`src/rtl/state_dump_unit_pkg.sv`:
```
// Shared constants for the state dump unit: word widths, output tags and FSM encodings.
package state_dump_unit_pkg;

   localparam int XLEN_32b = 32;
   localparam int XLEN_64b = 64;
   localparam int REG_CNT_DEF = 32;

   localparam logic [1:0] DUMP_TAG_TS  = 2'd0;
   localparam logic [1:0] DUMP_TAG_SEQ = 2'd1;
   localparam logic [1:0] DUMP_TAG_REG = 2'd2;
   localparam logic [1:0] DUMP_TAG_MEM = 2'd3;

   localparam logic [2:0] ST_IDLE    = 3'd0;
   localparam logic [2:0] ST_HDR_TS  = 3'd1;
   localparam logic [2:0] ST_HDR_SEQ = 3'd2;
   localparam logic [2:0] ST_REG_REQ = 3'd3;
   localparam logic [2:0] ST_REG_CAP = 3'd4;
   localparam logic [2:0] ST_MEM_REQ = 3'd5;
   localparam logic [2:0] ST_MEM_CAP = 3'd6;

   // Tag presented on the stream for a given state; non-emitting states report 0.
   function automatic logic [1:0] tag_for_state(input logic [2:0] st);
      case (st)
         ST_HDR_SEQ: return DUMP_TAG_SEQ;
         ST_REG_CAP: return DUMP_TAG_REG;
         ST_MEM_CAP: return DUMP_TAG_MEM;
         default:    return DUMP_TAG_TS;
      endcase
   endfunction

endpackage

```
`src/rtl/state_dump_unit_trigger.sv`:
```
// Dump start qualification: periodic tick generator, trigger merge and saturating drop counter.
module dump_trigger_gen
   import state_dump_unit_pkg::*;
#(
   parameter int PERIOD = 2000
) (
   input  logic       i_clk,
   input  logic       i_rst,
   input  logic       i_enable,
   input  logic       i_mode,
   input  logic       i_trigger,
   input  logic       i_idle,
   output logic       o_start,
   output logic [7:0] o_missed
);

   localparam int PC_W = $clog2(PERIOD);

   logic [PC_W-1:0] period_cnt;
   logic            period_tick;
   logic            start_req;

   assign period_tick = i_mode && (period_cnt == PC_W'(PERIOD - 1));
   // A trigger coincident with a tick is one request, not two.
   assign start_req   = (i_trigger || period_tick) && i_enable;
   assign o_start     = start_req && i_idle;

   always_ff @(posedge i_clk or posedge i_rst) begin
      if (i_rst) begin
         period_cnt <= '0;
         o_missed   <= '0;
      end else begin
         if (!i_mode || period_tick)
            period_cnt <= '0;
         else
            period_cnt <= period_cnt + PC_W'(1);

         if (start_req && !i_idle && (o_missed != 8'hFF))
            o_missed <= o_missed + 8'd1;
      end
   end

endmodule

```
`src/rtl/state_dump_unit.sv`:
```
// Snapshots the register file and a data-memory window and streams it as tagged words.
//
// state      | meaning
// IDLE       | waiting for a qualified start
// HDR_TS     | presenting latched timestamp header
// HDR_SEQ    | presenting sequence number header
// REG_REQ    | read strobe to register debug port for index k
// REG_CAP    | presenting register k, held until accepted
// MEM_REQ    | read strobe to memory debug port for word j
// MEM_CAP    | presenting memory word j, held until accepted
module state_dump_unit
   import state_dump_unit_pkg::*;
#(
   parameter int XLEN      = XLEN_32b,
   parameter int REG_CNT   = REG_CNT_DEF,
   parameter int MEM_WORDS = 32,
   parameter int ADDR_W    = 32,
   parameter int PERIOD    = 2000,
   parameter int TS_W      = 32
) (
   input  logic                       i_clk,
   input  logic                       i_rst,
   input  logic                       i_enable,
   input  logic                       i_mode,
   input  logic                       i_trigger,
   input  logic [ADDR_W-1:0]          i_mem_base,
   output logic                       o_reg_rd_en,
   output logic [$clog2(REG_CNT)-1:0] o_reg_rd_idx,
   input  logic [XLEN-1:0]            i_reg_rd_data,
   output logic                       o_mem_rd_en,
   output logic [ADDR_W-1:0]          o_mem_rd_addr,
   input  logic [XLEN-1:0]            i_mem_rd_data,
   output logic                       o_valid,
   input  logic                       i_ready,
   output logic [XLEN-1:0]            o_data,
   output logic [1:0]                 o_tag,
   output logic [15:0]                o_index,
   output logic                       o_last,
   output logic                       o_busy,
   output logic [7:0]                 o_missed
);

   localparam int RI_W    = $clog2(REG_CNT);
   localparam int MI_W    = (MEM_WORDS > 1) ? $clog2(MEM_WORDS) : 1;
   localparam int BYTES   = XLEN / 8;
   localparam logic [ADDR_W-1:0] ADDR_MASK = ~(ADDR_W'(BYTES - 1));

   logic [2:0]        state;
   logic [RI_W-1:0]   reg_idx;
   logic [MI_W-1:0]   mem_idx;
   logic [ADDR_W-1:0] mem_addr;
   logic [TS_W-1:0]   ts_cnt;
   logic [TS_W-1:0]   ts_lat;
   logic [15:0]       seq_cnt;
   logic [XLEN-1:0]   cap_data;
   logic              cap_fresh;
   logic              idle;
   logic              dump_start;
   logic [XLEN-1:0]   word_data;

   assign idle   = (state == ST_IDLE);
   assign o_busy = !idle;

   dump_trigger_gen #(
      .PERIOD (PERIOD)
   ) u_trigger (
      .i_clk     (i_clk),
      .i_rst     (i_rst),
      .i_enable  (i_enable),
      .i_mode    (i_mode),
      .i_trigger (i_trigger),
      .i_idle    (idle),
      .o_start   (dump_start),
      .o_missed  (o_missed)
   );

   always_ff @(posedge i_clk or posedge i_rst) begin
      if (i_rst) begin
         state     <= ST_IDLE;
         reg_idx   <= '0;
         mem_idx   <= '0;
         mem_addr  <= '0;
         ts_cnt    <= '0;
         ts_lat    <= '0;
         seq_cnt   <= '0;
         cap_data  <= '0;
         cap_fresh <= 1'b0;
      end else begin
         ts_cnt    <= ts_cnt + TS_W'(1);
         cap_fresh <= 1'b0;
         case (state)
            ST_IDLE: begin
               if (dump_start) begin
                  state    <= ST_HDR_TS;
                  ts_lat   <= ts_cnt;
                  mem_addr <= i_mem_base & ADDR_MASK;
                  reg_idx  <= '0;
                  mem_idx  <= '0;
               end
            end
            ST_HDR_TS: if (i_ready) state <= ST_HDR_SEQ;
            ST_HDR_SEQ: if (i_ready) state <= ST_REG_REQ;
            ST_REG_REQ: begin
               state     <= ST_REG_CAP;
               cap_fresh <= 1'b1;
            end
            ST_REG_CAP: begin
               if (cap_fresh) cap_data <= i_reg_rd_data;
               if (i_ready) begin
                  if (reg_idx == RI_W'(REG_CNT - 1)) begin
                     state   <= ST_MEM_REQ;
                     reg_idx <= '0;
                  end else begin
                     state   <= ST_REG_REQ;
                     reg_idx <= reg_idx + RI_W'(1);
                  end
               end
            end
            ST_MEM_REQ: begin
               state     <= ST_MEM_CAP;
               cap_fresh <= 1'b1;
            end
            ST_MEM_CAP: begin
               if (cap_fresh) cap_data <= i_mem_rd_data;
               if (i_ready) begin
                  if (mem_idx == MI_W'(MEM_WORDS - 1)) begin
                     state   <= ST_IDLE;
                     mem_idx <= '0;
                     seq_cnt <= seq_cnt + 16'd1;
                  end else begin
                     state    <= ST_MEM_REQ;
                     mem_idx  <= mem_idx + MI_W'(1);
                     mem_addr <= mem_addr + ADDR_W'(BYTES);
                  end
               end
            end
            default: state <= ST_IDLE;
         endcase
      end
   end

   // Read data arrives in the first capture cycle; pass it straight through, then hold the copy.
   always_comb begin
      word_data = cap_data;
      if (cap_fresh)
         word_data = (state == ST_REG_CAP) ? i_reg_rd_data : i_mem_rd_data;
   end

   always_comb begin
      o_valid = 1'b0;
      o_data  = '0;
      o_index = '0;
      case (state)
         ST_HDR_TS: begin
            o_valid = 1'b1;
            o_data  = XLEN'(ts_lat);
         end
         ST_HDR_SEQ: begin
            o_valid = 1'b1;
            o_data  = XLEN'(seq_cnt);
         end
         ST_REG_CAP: begin
            o_valid = 1'b1;
            o_data  = word_data;
            o_index = 16'(reg_idx);
         end
         ST_MEM_CAP: begin
            o_valid = 1'b1;
            o_data  = word_data;
            o_index = 16'(mem_idx);
         end
         default: ;
      endcase
   end

   assign o_tag         = tag_for_state(state);
   assign o_last        = (state == ST_MEM_CAP) && (mem_idx == MI_W'(MEM_WORDS - 1));
   assign o_reg_rd_en   = (state == ST_REG_REQ);
   assign o_reg_rd_idx  = o_reg_rd_en ? reg_idx : '0;
   assign o_mem_rd_en   = (state == ST_MEM_REQ);
   assign o_mem_rd_addr = o_mem_rd_en ? mem_addr : '0;

endmodule
```
`config.mk`:
```
export PLATFORM = ihp-sg13g2
export DESIGN_NAME = state_dump_unit
export DESIGN_NICKNAME = d
export VERILOG_FILES = /design/src/rtl/state_dump_unit_pkg.sv /design/src/rtl/state_dump_unit_trigger.sv /design/src/rtl/state_dump_unit.sv
export SDC_FILE = /design/constraint.sdc
export NUM_CORES = 1
export LEC_CHECK = 0
export BUFFER_PORTS_ARGS = -buffer_cell sg13g2_buf_2
export CORE_MARGIN = 18
export CORE_UTILIZATION = 40
export DETAILED_ROUTE_END_ITERATION = 10
export GPL_TIMING_DRIVEN = 0
export HOLD_SLACK_MARGIN = 0.03
export SLEW_MARGIN = 40
export SYNTH_ARGS = -nofsm -noshare
export SYNTH_HDL_FRONTEND = slang
export SYNTH_SLANG_ARGS = --single-unit
```
`constraint.sdc`:
```
create_clock -name i_clk -period 6.95 [get_ports i_clk]
set_clock_uncertainty 0.15 [all_clocks]
set_input_delay 0.3475 -clock i_clk [delete_from_list [all_inputs] [get_ports i_clk]]
set_output_delay 0.3475 -clock i_clk [all_outputs]
set_load 0.03 [all_outputs]
```
==> impl_summary.log, run 1 <==
[metrics] quantity of gates resized following cts: 0
[metrics] FP Rows: 55
[metrics] clock sinks: 175
[metrics] number of max-capacitance violations reported: 0
[metrics] share of post-route cells with drive strength above 1: 18.2%
[metrics] endpoint class of the critical path: output pin
[metrics] Diodes inserted: 0
[metrics] number of remaining DRC errors: 0
[metrics] via count of the first global-routing pass: 9435
[metrics] class of the worst hold path: in -> reg
[metrics] relative slew slack: 78.3%
[metrics] Min Clock Period, post-route: 3.10 ns
[metrics] count of fill cells added during filler insertion: 2591
[metrics] cell count after synthesis: 1095
[metrics] worst hold slack: 0.0623 ns
[metrics] DP HPWL: 36400 um
[metrics] required time worst endpoint: 6.45 ns
[metrics] slew at the pin closest to its max-slew limit: 0.544 ns
[metrics] total cell area at the placement stage: 20300 um2
[metrics] outcome: finished with violations
[metrics] Die Height: 248 um
[metrics] setup TNS: 0 ns
[metrics] io pins: 202
[metrics] Vias per Instance: 6.15
[metrics] global placement routability congestion: 0.558
[metrics] CP max FO: 8
[metrics] starting density of the core: 40.8%
[metrics] ranking of synthesized cells by area: dfrbpq_1 48%, mux2_1 9.6%, o21ai_1 5.3%, nand2_1 4.5%, a21oi_1 4.4%
[metrics] mapped cell area: 17900 um2
[metrics] Worst Min Path Start: i_ready
[metrics] Non-Filler Instances: 1453
[metrics] power density relative to cell area: 179 nW/um2
[metrics] crit path launch: state[1]$_DFFE_PP0P_
[metrics] number of I/O port buffers: 185
[metrics] Synth top area share: 47.9%
[metrics] leakage component of the power: 1500 nW
[metrics] number of library cell types mapped by synthesis: 32
[metrics] root buffer cell: buf_8
[metrics] proportion of synthesized chip area in sequential cells: 47.9%
[metrics] Floorplan Core Area: 43900 um2
[metrics] total wirelength of the detailed-routed design: 45800 um
[metrics] insertion delay to the later sink of the worst-skew pair: 0.37 ns
[metrics] initial antenna violation count: 0
[metrics] Setup Fix Bufs, Post-CTS: 0
[metrics] max-fanout violation count: 1
[metrics] initial detailed-routing violation count: 551
[metrics] hold buffers post-CTS: 6
[metrics] Reg clk slew, reported paths: 0.03 ns
[metrics] kind of critical path: reg -> out
[metrics] DIE WIDTH: 248 um
[metrics] period utilisation layout: 44.6%
[metrics] final net count: 1542
[metrics] placed instance count: 1381
[metrics] post-route cell area: 22000 um2
[metrics] nature of the critical path startpoint: register
[metrics] clock tree from TritonCTS: built
[metrics] vias post-DR: 8938
[metrics] prevailing post-synth register cell: dfrbpq_1
[metrics] Yosys reg bits: 175
[metrics] maximum number of pins on one net before global-route repair: 17
[metrics] Taps Inserted: 0
[metrics] dominant cell type by area after synthesis: dfrbpq_1
[metrics] total of endpoints with negative setup slack in the final report: 0
[metrics] global-route wire length before repair: 68500 um
[metrics] Synth Area per Inst: 16.3 um2
[metrics] Synth top cells by count: 175 x dfrbpq_1, 110 x nand2_1, 104 x o21ai_1
[metrics] setup slack after layout: 3.85 ns
[metrics] growth of design area from synthesis to finish: 23.0%
[metrics] total gr overflow: 0
[metrics] CTS H-tree lvls: 5
[metrics] most frequent cell after synthesis: dfrbpq_1
[metrics] router iterations before antenna repair: 4
[metrics] Util after Layout: 50.1%
[metrics] Worst VDD drop: 2.74 mV
[metrics] maximum buffer depth of the clock tree: 3
[metrics] Post-Place Worst Slack: 4.19 ns
[metrics] pins over their slew limit: 0
[metrics] number of buffers created by CTS: 49
[metrics] Critical R2R Launch: u_trigger.period_cnt[0]$_DFF_PP0_
[metrics] post-route ant nets: 0
[metrics] die outline area: 61300 um2
[metrics] overall power consumption: 3.94 mW
[metrics] total routing resource utilization after global routing: 9.72%
[metrics] signal arrival time at the worst endpoint: 2.60 ns
[metrics] f_max: 0.322 GHz
[metrics] routed len/inst: 31.5 um
[metrics] warning count from the yosys run: 1
[metrics] unrepaired setup endpoints after global routing: no
[metrics] Hold Fails Final Rpt: 0
[metrics] failing checks: max-fanout violations
[worst max-delay path, cell delays in order, from the launching register on]
cell and delay, ns:
dfrbpq_1 0.17, buf_2 0.08, buf_1 0.13, buf_1 0.21
buf_1 0.22, buf_1 0.32, buf_1 0.21, buf_1 0.22
buf_1 0.14, buf_1 0.17, nand2_1 0.09, a21oi_1 0.12
buf_2 0.16
[state kept, by name, summed over array words and instances, names as in the netlist, 3 cells and up]
register	flops
cap_data	32
ts_cnt	32
ts_lat	32
mem_addr	30
seq_cnt	16
u_trigger.period_cnt	11
u_trigger.o_missed	8
mem_idx	5
reg_idx	5
state	3
[logic make-up after synthesis]
kind of cell | after synthesis | share of synthesized area [%]
multiplexers | 95 | 9.63
AND/OR/NAND/NOR | 393 | 19.1
flip-flops | 175 | 47.9
buffers and inverters | 134 | 5.64
AO/OA/AOI/OAI | 229 | 12.2
other | 1 | 0.0406
XOR/XNOR | 68 | 5.52
[final cells by class]
| class | instances | area (um2) | area share [%] |
|---|---|---|---|
| Buffer | 106 | 856 | 3.89 |
| Clock buffer | 49 | 1500 | 6.83 |
| Clock inverter | 15 | 81.6 | 0.371 |
| Inverter | 28 | 152 | 0.692 |
| Multi-Input combinational cell | 785 | 8310 | 37.7 |
| Sequential cell | 175 | 8570 | 38.9 |
| Tie cell | 13 | 94.3 | 0.429 |
| Timing Repair Buffer | 282 | 2450 | 11.1 |
[per-layer routing]
metal | vias to the layer above | track usage [%] | part of all wire (%) | wire [um]
Metal1 | 4572 | - | - | -
Metal2 | 4166 | 23.0 | 51 | 23200
Metal3 | 198 | 16.4 | 47 | 21300
Metal4 | 2 | 0.135 | 2.8 | 1260
Metal5 | - | 0 | 0.017 | 8
[power breakdown]
part / total [mW] / switching [mW] / internal (mW)
Sequential: 1.78 / 0.102 / 1.67
Clock: 1.03 / 0.340 / 0.689
Combinational: 1.13 / 0.706 / 0.429
Total: 3.94 / 1.15 / 2.79
[placed cells by master, fill, tap and decap left out, drive strengths merged]
cell type	instances
a21oi	87
a21o	8
nand4	24
nor3	12
dlygate4sd3	7
nand2b	33
or2	5
tielo	13
nand2	110
o21ai	104
inv	43
buf	430
xor2	19
a22oi	26
mux2	95
nor4	4
a221oi	4
nand3b	2
xnor2	49
and3	4
and4	11
nand3	55
or3	2
dfrbpq	175
nor2b	18
and2	57
nor2	56
[final timing paths]
check,end,slack [ns],cells past startpoint
worst max-delay path,o_index[4],3.85,12
worst min-delay path,state[0]$_DFFE_PP0P_,0.06,3
worst max register to register,mem_addr[15]$_DFFE_PP0P_,4.68,14
worst min register to register,ts_cnt[31]$_DFF_PP0_,0.13,1
max in group asynchronous,mem_addr[31]$_DFFE_PP0P_,5.58,6
min in group asynchronous,u_trigger.o_missed[6]$_DFFE_PP0P_,0.28,3
(Power assumes the default switching activity.)
==> run 2, diff against run 1 <==
==> constraint.sdc (replaced) <==
create_clock -name i_clk -period 2.75 [get_ports i_clk]
set_clock_uncertainty 0.15 [all_clocks]
set_input_delay 0.1375 -clock i_clk [delete_from_list [all_inputs] [get_ports i_clk]]
set_output_delay 0.1375 -clock i_clk [all_outputs]
set_load 0.03 [all_outputs]
==> run 2 against run 1 <==
Compared with the run above:
- sequential power grew to 2.5 times the previous value
- first-iteration DRC count up 3.6%
- sequential share of layout area is 2.6 points lower
- hold slack improved by 0.073 ns
- flip-flop and latch count did not move
- setup slack worse by 3.6 ns
- the run still ends with max-fanout violations unresolved
- core utilization grew 3.6 points
- final area increased by 7.1%
- clock power grew to 2.5 times the previous value
- total power grew to 2.6 times the previous value
- final cell count grew 6.5%
==> impl_summary.log, run 2 (synthesis results as in run 1) <==
[metrics] Floorplan Core Area: 43900 um2 (unchanged)
[metrics] die outline area: 61300 um2 (unchanged)
[metrics] Diodes inserted: 0 (unchanged)
[metrics] routed len/inst: 30.4 um (-3.6%)
[metrics] number of buffers created by CTS: 49 (unchanged)
[metrics] FP Rows: 55 (unchanged)
[metrics] DIE WIDTH: 248 um (unchanged)
[metrics] total wirelength of the detailed-routed design: 47000 um (+2.6%)
[metrics] clock share of power: 25.7% (-0.4 points)
[metrics] Taps Inserted: 0 (unchanged)
[metrics] registers with the most flip-flops: cap_data x32, ts_cnt x32, ts_lat x32
[metrics] class of the worst hold path: in -> async
[metrics] share of post-route cells with drive strength above 1: 17.6% (-0.66 points)
[metrics] maximum buffer depth of the clock tree: 3 (unchanged)
[metrics] Die Height: 248 um (unchanged)
[metrics] cells on worst reg2reg path: 13 (-1)
[metrics] total gr overflow: 0 (unchanged)
[metrics] endpoint class of the critical path: register
[metrics] failing checks: max-fanout violations
[metrics] clock tree from TritonCTS: built
[metrics] Worst VDD drop: 8.46 mV (+210%)
[metrics] relative slew slack: 80.5% (+2.2 points)
[metrics] kind of critical path: reg -> reg
[metrics] router iterations before antenna repair: 4 (unchanged)
[metrics] maximum number of pins on one net before global-route repair: 17 (unchanged)
[metrics] global placement routability congestion: 0.566 (+1.6%)
[metrics] Flop pwr share: 44.3% (-0.8 points)
[metrics] insertion delay to the later sink of the worst-skew pair: 0.37 ns (about the same)
[metrics] Vias per Instance: 5.99 (-2.5%)
[metrics] Setup Fix Bufs, Post-CTS: 0 (unchanged)
[metrics] post-route ant nets: 0 (unchanged)
[metrics] initial antenna violation count: 0 (unchanged)
[metrics] number of max-capacitance violations reported: 0 (unchanged)
[metrics] share of total power consumed by net switching: 28.9% (-0.21 points)
[metrics] total routing resource utilization after global routing: 10.0% (+0.28 points)
[metrics] share of power burned in combinational logic: 30.0% (+1.2 points)
[metrics] via count of the first global-routing pass: 9799 (+3.9%)
[metrics] Min Clock Period, post-route: 2.53 ns
[metrics] initial detailed-routing violation count: 571 (+3.6%)
[metrics] setup TNS: 0 ns (unchanged)
[metrics] starting density of the core: 40.8% (unchanged)
[metrics] pins over their slew limit: 0 (unchanged)
[metrics] DP HPWL: 36200 um (-0.78%)
[metrics] max-fanout violation count: 1 (unchanged)
[metrics] overall power consumption: 10.1 mW (+160%)
[metrics] nature of the critical path startpoint: register
[metrics] total of endpoints with negative setup slack in the final report: 0 (unchanged)
[metrics] period utilisation layout: 91.9%
[metrics] clock sinks: 175 (unchanged)
[metrics] Reg clk slew, reported paths: 0.03 ns (about the same)
[metrics] required time worst endpoint: 2.86 ns (-3.59 ns)
[metrics] signal arrival time at the worst endpoint: 2.63 ns (+0.03 ns)
[metrics] io pins: 202 (unchanged)
[metrics] number of I/O port buffers: 185 (unchanged)
[metrics] outcome: finished with violations
[metrics] growth of design area from synthesis to finish: 31.7%
[metrics] highest-count cells in the layout ignoring fill and taps: 213 x buf_2, 175 x dfrbpq_1, 161 x buf_1
[metrics] leakage component of the power: 1440 nW (-3.8%)
[metrics] global-route wire length before repair: 70700 um (+3.2%)
[metrics] number of remaining DRC errors: 0 (unchanged)
[metrics] Post-Place Worst Slack: 0.185 ns (-4.01 ns)
[metrics] setup slack after layout: 0.224 ns (-3.62 ns)
[metrics] CP max FO: 8 (unchanged)
[metrics] vias post-DR: 9274 (+3.8%)
[metrics] worst hold slack: 0.136 ns (+0.0733 ns)
[metrics] power density relative to cell area: 430 nW/um2 (+140%)
[metrics] Non-Filler Instances: 1547 (+6.5%)
[metrics] Hold Fails Final Rpt: 0 (unchanged)
[metrics] final net count: 1636 (+6.1%)
[metrics] CTS H-tree lvls: 5 (unchanged)
[metrics] switching power summed over all nets: 2.93 mW (+160%)
[metrics] most common library cell in the layout ignoring fill and taps: buf_2
[metrics] internal power contribution: 7.21 mW (+160%)
[metrics] f_max: 0.396 GHz
[metrics] root buffer cell: buf_8
[metrics] unrepaired setup endpoints after global routing: no
[metrics] slew at the pin closest to its max-slew limit: 0.488 ns (-0.0555 ns)
[metrics] placed instance count: 1381 (unchanged)
run 2: cell count changes in the layout (fill, tap and decap cells not counted):
cell           previous run  this run
dlygate4sd3_1             7       102
buf_4                     4         5
inv_1                    43        42
buf_2                   208       213
buf_1                   168       161
inv_2                     0         1
run 2: final cells by class:
cell class,count,area (um2)
Fill cell,2434,20300
Timing Repair Buffer,376,4000
Clock inverter,15,81.6
Tie cell,13,94.3
Sequential cell,175,8570
Multi-Input combinational cell,785,8310
Clock buffer,49,1500
Inverter,28,154
Buffer,106,858
run 2: power by group through the flow:
stage                     Combinational, mW  Sequential [mW]  Clock [mW]
after detailed placement               2.85             4.51           0
after global routing                   3.33             4.53        2.74
after floorplan                        1.80             4.47           0
after CTS                              3.04             4.48        2.62
final                                  3.04             4.49        2.61
after global placement                 2.66             4.52           0
run 2: through the flow:
step,utilization [%],cell area (um2)
after detailed placement,46.3,20300
after global placement,44.8,19700
after global routing,53.7,23600
after floorplan,-,18000
final,53.7,23600
after CTS,53.7,23600
run 2: per-layer routing:
metal | wire length (um) | global-route usage [%]
Metal5 | 31 | 0
Metal3 | 22000 | 16.6
Metal4 | 1360 | 0.234
Metal2 | 23600 | 23.9
run 2: timing repair:
item / in CTS / in global routing
endpoints found under the setup margin: 9 / 5
gates resized for setup: 3 / 4
hold buffers: 102 / 0
endpoints found under the hold margin: 82 / 0
run 2: worst paths after layout:
check                      slack [ns]                         startpoint                                  to
max                              0.22  u_trigger.period_cnt[0]$_DFF_PP0_            mem_addr[24]$_DFFE_PP0P_
min                              0.14                              i_rst                 ts_cnt[1]$_DFF_PP0_
max reg2reg                      0.22  u_trigger.period_cnt[0]$_DFF_PP0_            mem_addr[24]$_DFFE_PP0P_
min reg2reg                      0.14              ts_lat[0]$_DFFE_PP0P_               ts_lat[0]$_DFFE_PP0P_
max in group asynchronous        1.39                              i_rst  u_trigger.period_cnt[10]$_DFF_PP0_
min in group i_clk               0.14              ts_lat[0]$_DFFE_PP0P_               ts_lat[0]$_DFFE_PP0P_
run 2: critical path: stages (launching register included):
cell	delay, ns
dfrbpq_1	0.22
and4_1	0.17
buf_2	0.10
nand4_1	0.09
buf_2	0.12
a21oi_1	0.08
dlygate4sd3_1	0.38
buf_2	0.09
buf_2	0.14
nor2_1	0.05
buf_1	0.11
buf_2	0.14
a221oi_1	0.17
dlygate4sd3_1	0.40
==> run 3, diff against run 2 <==
--- a/config.mk
+++ b/config.mk
@@ -11,6 +11,7 @@
 export DETAILED_ROUTE_END_ITERATION = 10
 export GPL_TIMING_DRIVEN = 0
 export HOLD_SLACK_MARGIN = 0.03
+export PLACE_DENSITY = 0.61
 export SLEW_MARGIN = 40
 export SYNTH_ARGS = -nofsm -noshare
 export SYNTH_HDL_FRONTEND = slang
==> run 3 against run 2 <==
Compared with the run above:
- the run still ends with max-fanout violations unresolved
- sequential share of layout area barely moved
- die area is the same
- global-route usage shrank 0.12 points
- final cell count unchanged
- clock-buffer cell count unchanged
- combinational power is essentially flat
- core utilization hardly changed
- first-iteration DRC count is 23% lower
- critical path depth did not move
- clock power about the same
- largest power group unchanged
==> impl_summary.log, run 3 (synthesis results as in run 1) <==
[metrics] Util after Layout: 53.7% (about the same)
[metrics] insertion delay to the later sink of the worst-skew pair: 0.38 ns (about the same)
[metrics] Hold Fails Final Rpt: 0 (unchanged)
[metrics] global placement routability congestion: 0.550 (-2.9%)
[metrics] f_max: 0.388 GHz (-2.0%)
[metrics] clock tree from TritonCTS: built
[metrics] total routing resource utilization after global routing: 9.88% (-0.12 points)
[metrics] router iterations before antenna repair: 5 (+1)
[metrics] most common library cell in the layout ignoring fill and taps: buf_2
[metrics] final net count: 1636 (unchanged)
[metrics] Vias per Instance: 5.99 (about the same)
[metrics] initial detailed-routing violation count: 441 (-23%)
[metrics] signal arrival time at the worst endpoint: 2.69 ns (+0.06 ns)
[metrics] number of max-capacitance violations reported: 0 (unchanged)
[metrics] via count of the first global-routing pass: 9749 (-0.51%)
[metrics] total of endpoints with negative setup slack in the final report: 0 (unchanged)
[metrics] routed len/inst: 30.2 um (-0.66%)
[metrics] FP Rows: 55 (unchanged)
[metrics] CP max FO: 8 (unchanged)
[metrics] failing checks: max-fanout violations
[metrics] total cell area at the placement stage: 20300 um2 (unchanged)
[metrics] total gr overflow: 0 (unchanged)
[metrics] slew at the pin closest to its max-slew limit: 0.511 ns (+0.0229 ns)
[metrics] post-route ant nets: 0 (unchanged)
[metrics] worst hold slack: 0.0635 ns (-0.0721 ns)
[metrics] DIE WIDTH: 248 um (unchanged)
[metrics] growth of design area from synthesis to finish: 31.7% (about the same)
[metrics] initial antenna violation count: 0 (unchanged)
[metrics] Setup Fix Bufs, Post-CTS: 0 (unchanged)
[metrics] global-route wire length before repair: 69600 um (-1.6%)
[metrics] Diodes inserted: 0 (unchanged)
[metrics] nature of the critical path startpoint: register
[metrics] period utilisation layout: 93.8% (+1.9 points)
[metrics] endpoint class of the critical path: register
[metrics] registers with the most flip-flops: cap_data x32, ts_cnt x32, ts_lat x32
[metrics] placed instance count: 1381 (unchanged)
[metrics] DP HPWL: 36000 um (-0.50%)
[metrics] io pins: 202 (unchanged)
[metrics] Min Clock Period, post-route: 2.58 ns (+0.0524 ns)
[metrics] Non-Filler Instances: 1547 (unchanged)
[metrics] post-route cell area: 23600 um2 (about the same)
[metrics] kind of critical path: reg -> reg
[metrics] Reg clk slew, reported paths: 0.03 ns (about the same)
[metrics] share of post-route cells with drive strength above 1: 17.5% (-0.13 points)
[metrics] pins over their slew limit: 0 (unchanged)
[metrics] starting density of the core: 40.8% (unchanged)
[metrics] max-fanout violation count: 1 (unchanged)
[metrics] number of buffers created by CTS: 49 (unchanged)
[metrics] required time worst endpoint: 2.86 ns (about the same)
[metrics] root buffer cell: buf_8
[metrics] total wirelength of the detailed-routed design: 46700 um (-0.66%)
[metrics] Floorplan Core Area: 43900 um2 (unchanged)
[metrics] maximum buffer depth of the clock tree: 3 (unchanged)
[metrics] CTS H-tree lvls: 5 (unchanged)
[metrics] number of remaining DRC errors: 0 (unchanged)
[metrics] leakage component of the power: 1440 nW (+0.41%)
[metrics] Die Height: 248 um (unchanged)
[metrics] setup TNS: 0 ns (unchanged)
[metrics] relative slew slack: 79.6% (-0.91 points)
[metrics] highest-count cells in the layout ignoring fill and taps: 211 x buf_2, 175 x dfrbpq_1, 164 x buf_1
[metrics] unrepaired setup endpoints after global routing: no
[metrics] power density relative to cell area: 430 nW/um2 (-0.11%)
[metrics] outcome: finished with violations
[metrics] class of the worst hold path: in -> reg
[metrics] Worst VDD drop: 13.3 mV (+58%)
[metrics] vias post-DR: 9272 (-0.022%)
[metrics] clock sinks: 175 (unchanged)
[metrics] number of I/O port buffers: 185 (unchanged)
[metrics] die outline area: 61300 um2 (unchanged)
[metrics] Taps Inserted: 0 (unchanged)
[metrics] maximum number of pins on one net before global-route repair: 17 (unchanged)
run 3: cell count changes in the layout (fill, tap and decap cells not counted), sizes merged:
cell	change
dlygate4sd3	-1
buf	+1
run 3: final timing paths:
kind | slack (ns) | cells past startpoint | to | startpoint
min reg2reg | 0.14 | 1 | ts_cnt[15]$_DFF_PP0_ | ts_cnt[15]$_DFF_PP0_
max reg2reg | 0.17 | 13 | mem_addr[24]$_DFFE_PP0P_ | u_trigger.period_cnt[0]$_DFF_PP0_
min in group asynchronous | 0.25 | 4 | ts_lat[19]$_DFFE_PP0P_ | i_rst
min | 0.06 | 5 | u_trigger.o_missed[5]$_DFFE_PP0P_ | i_trigger
max in group asynchronous | 1.58 | 6 | mem_idx[0]$_DFFE_PP0P_ | i_rst
max | 0.17 | 13 | mem_addr[24]$_DFFE_PP0P_ | u_trigger.period_cnt[0]$_DFF_PP0_
run 3: final cells by class:
class / count / area (um2)
multi-input combinational: 785 / 8310
inverter: 28 / 154
sequential: 175 / 8570
clock inverter: 15 / 81.6
timing repair buffer: 376 / 3990
fill: 2408 / 20300
tie: 13 / 94.3
clock buffer: 49 / 1500
buffer: 106 / 856
run 3: where the power goes:
group	total, mW	switching [mW]	internal [mW]
clock network	2.61	0.862	1.74
logic	3.03	1.80	1.24
registers	4.49	0.258	4.23
total	10.1	2.92	7.21
run 3: worst max-delay path, stage by stage, from the launching register on:
cell and delay, ns:
dfrbpq_1 0.22, and4_1 0.17, buf_2 0.10, nand4_1 0.09
buf_2 0.13, a21oi_1 0.07, dlygate4sd3_1 0.37, buf_2 0.09
buf_1 0.18, nor2_1 0.06, buf_1 0.11, buf_2 0.15
a221oi_1 0.17, dlygate4sd3_1 0.40
run 3: what timing repair did:
action,CTS,global route
gates resized for setup,2,3
endpoints found under the setup margin,3,4
hold buffers,101,0
pin swaps,0,0
endpoints found under the hold margin,83,0
run 3: stage by stage:
stage               power [mW]  worst slack [ns]
global route              10.6           0.00254
finish                    10.1             0.171
detailed placement        7.35             0.290
floorplan                 6.27             0.742
global placement          7.19            -0.102
CTS                       10.1            0.0852
run 3: layer usage:
metal	global-route usage (%)	wire [um]	part of all wire (%)
Metal2	23.3	23600	51
Metal3	16.7	22000	47
Metal4	0.234	1080	2.3
Metal5	0	0	0
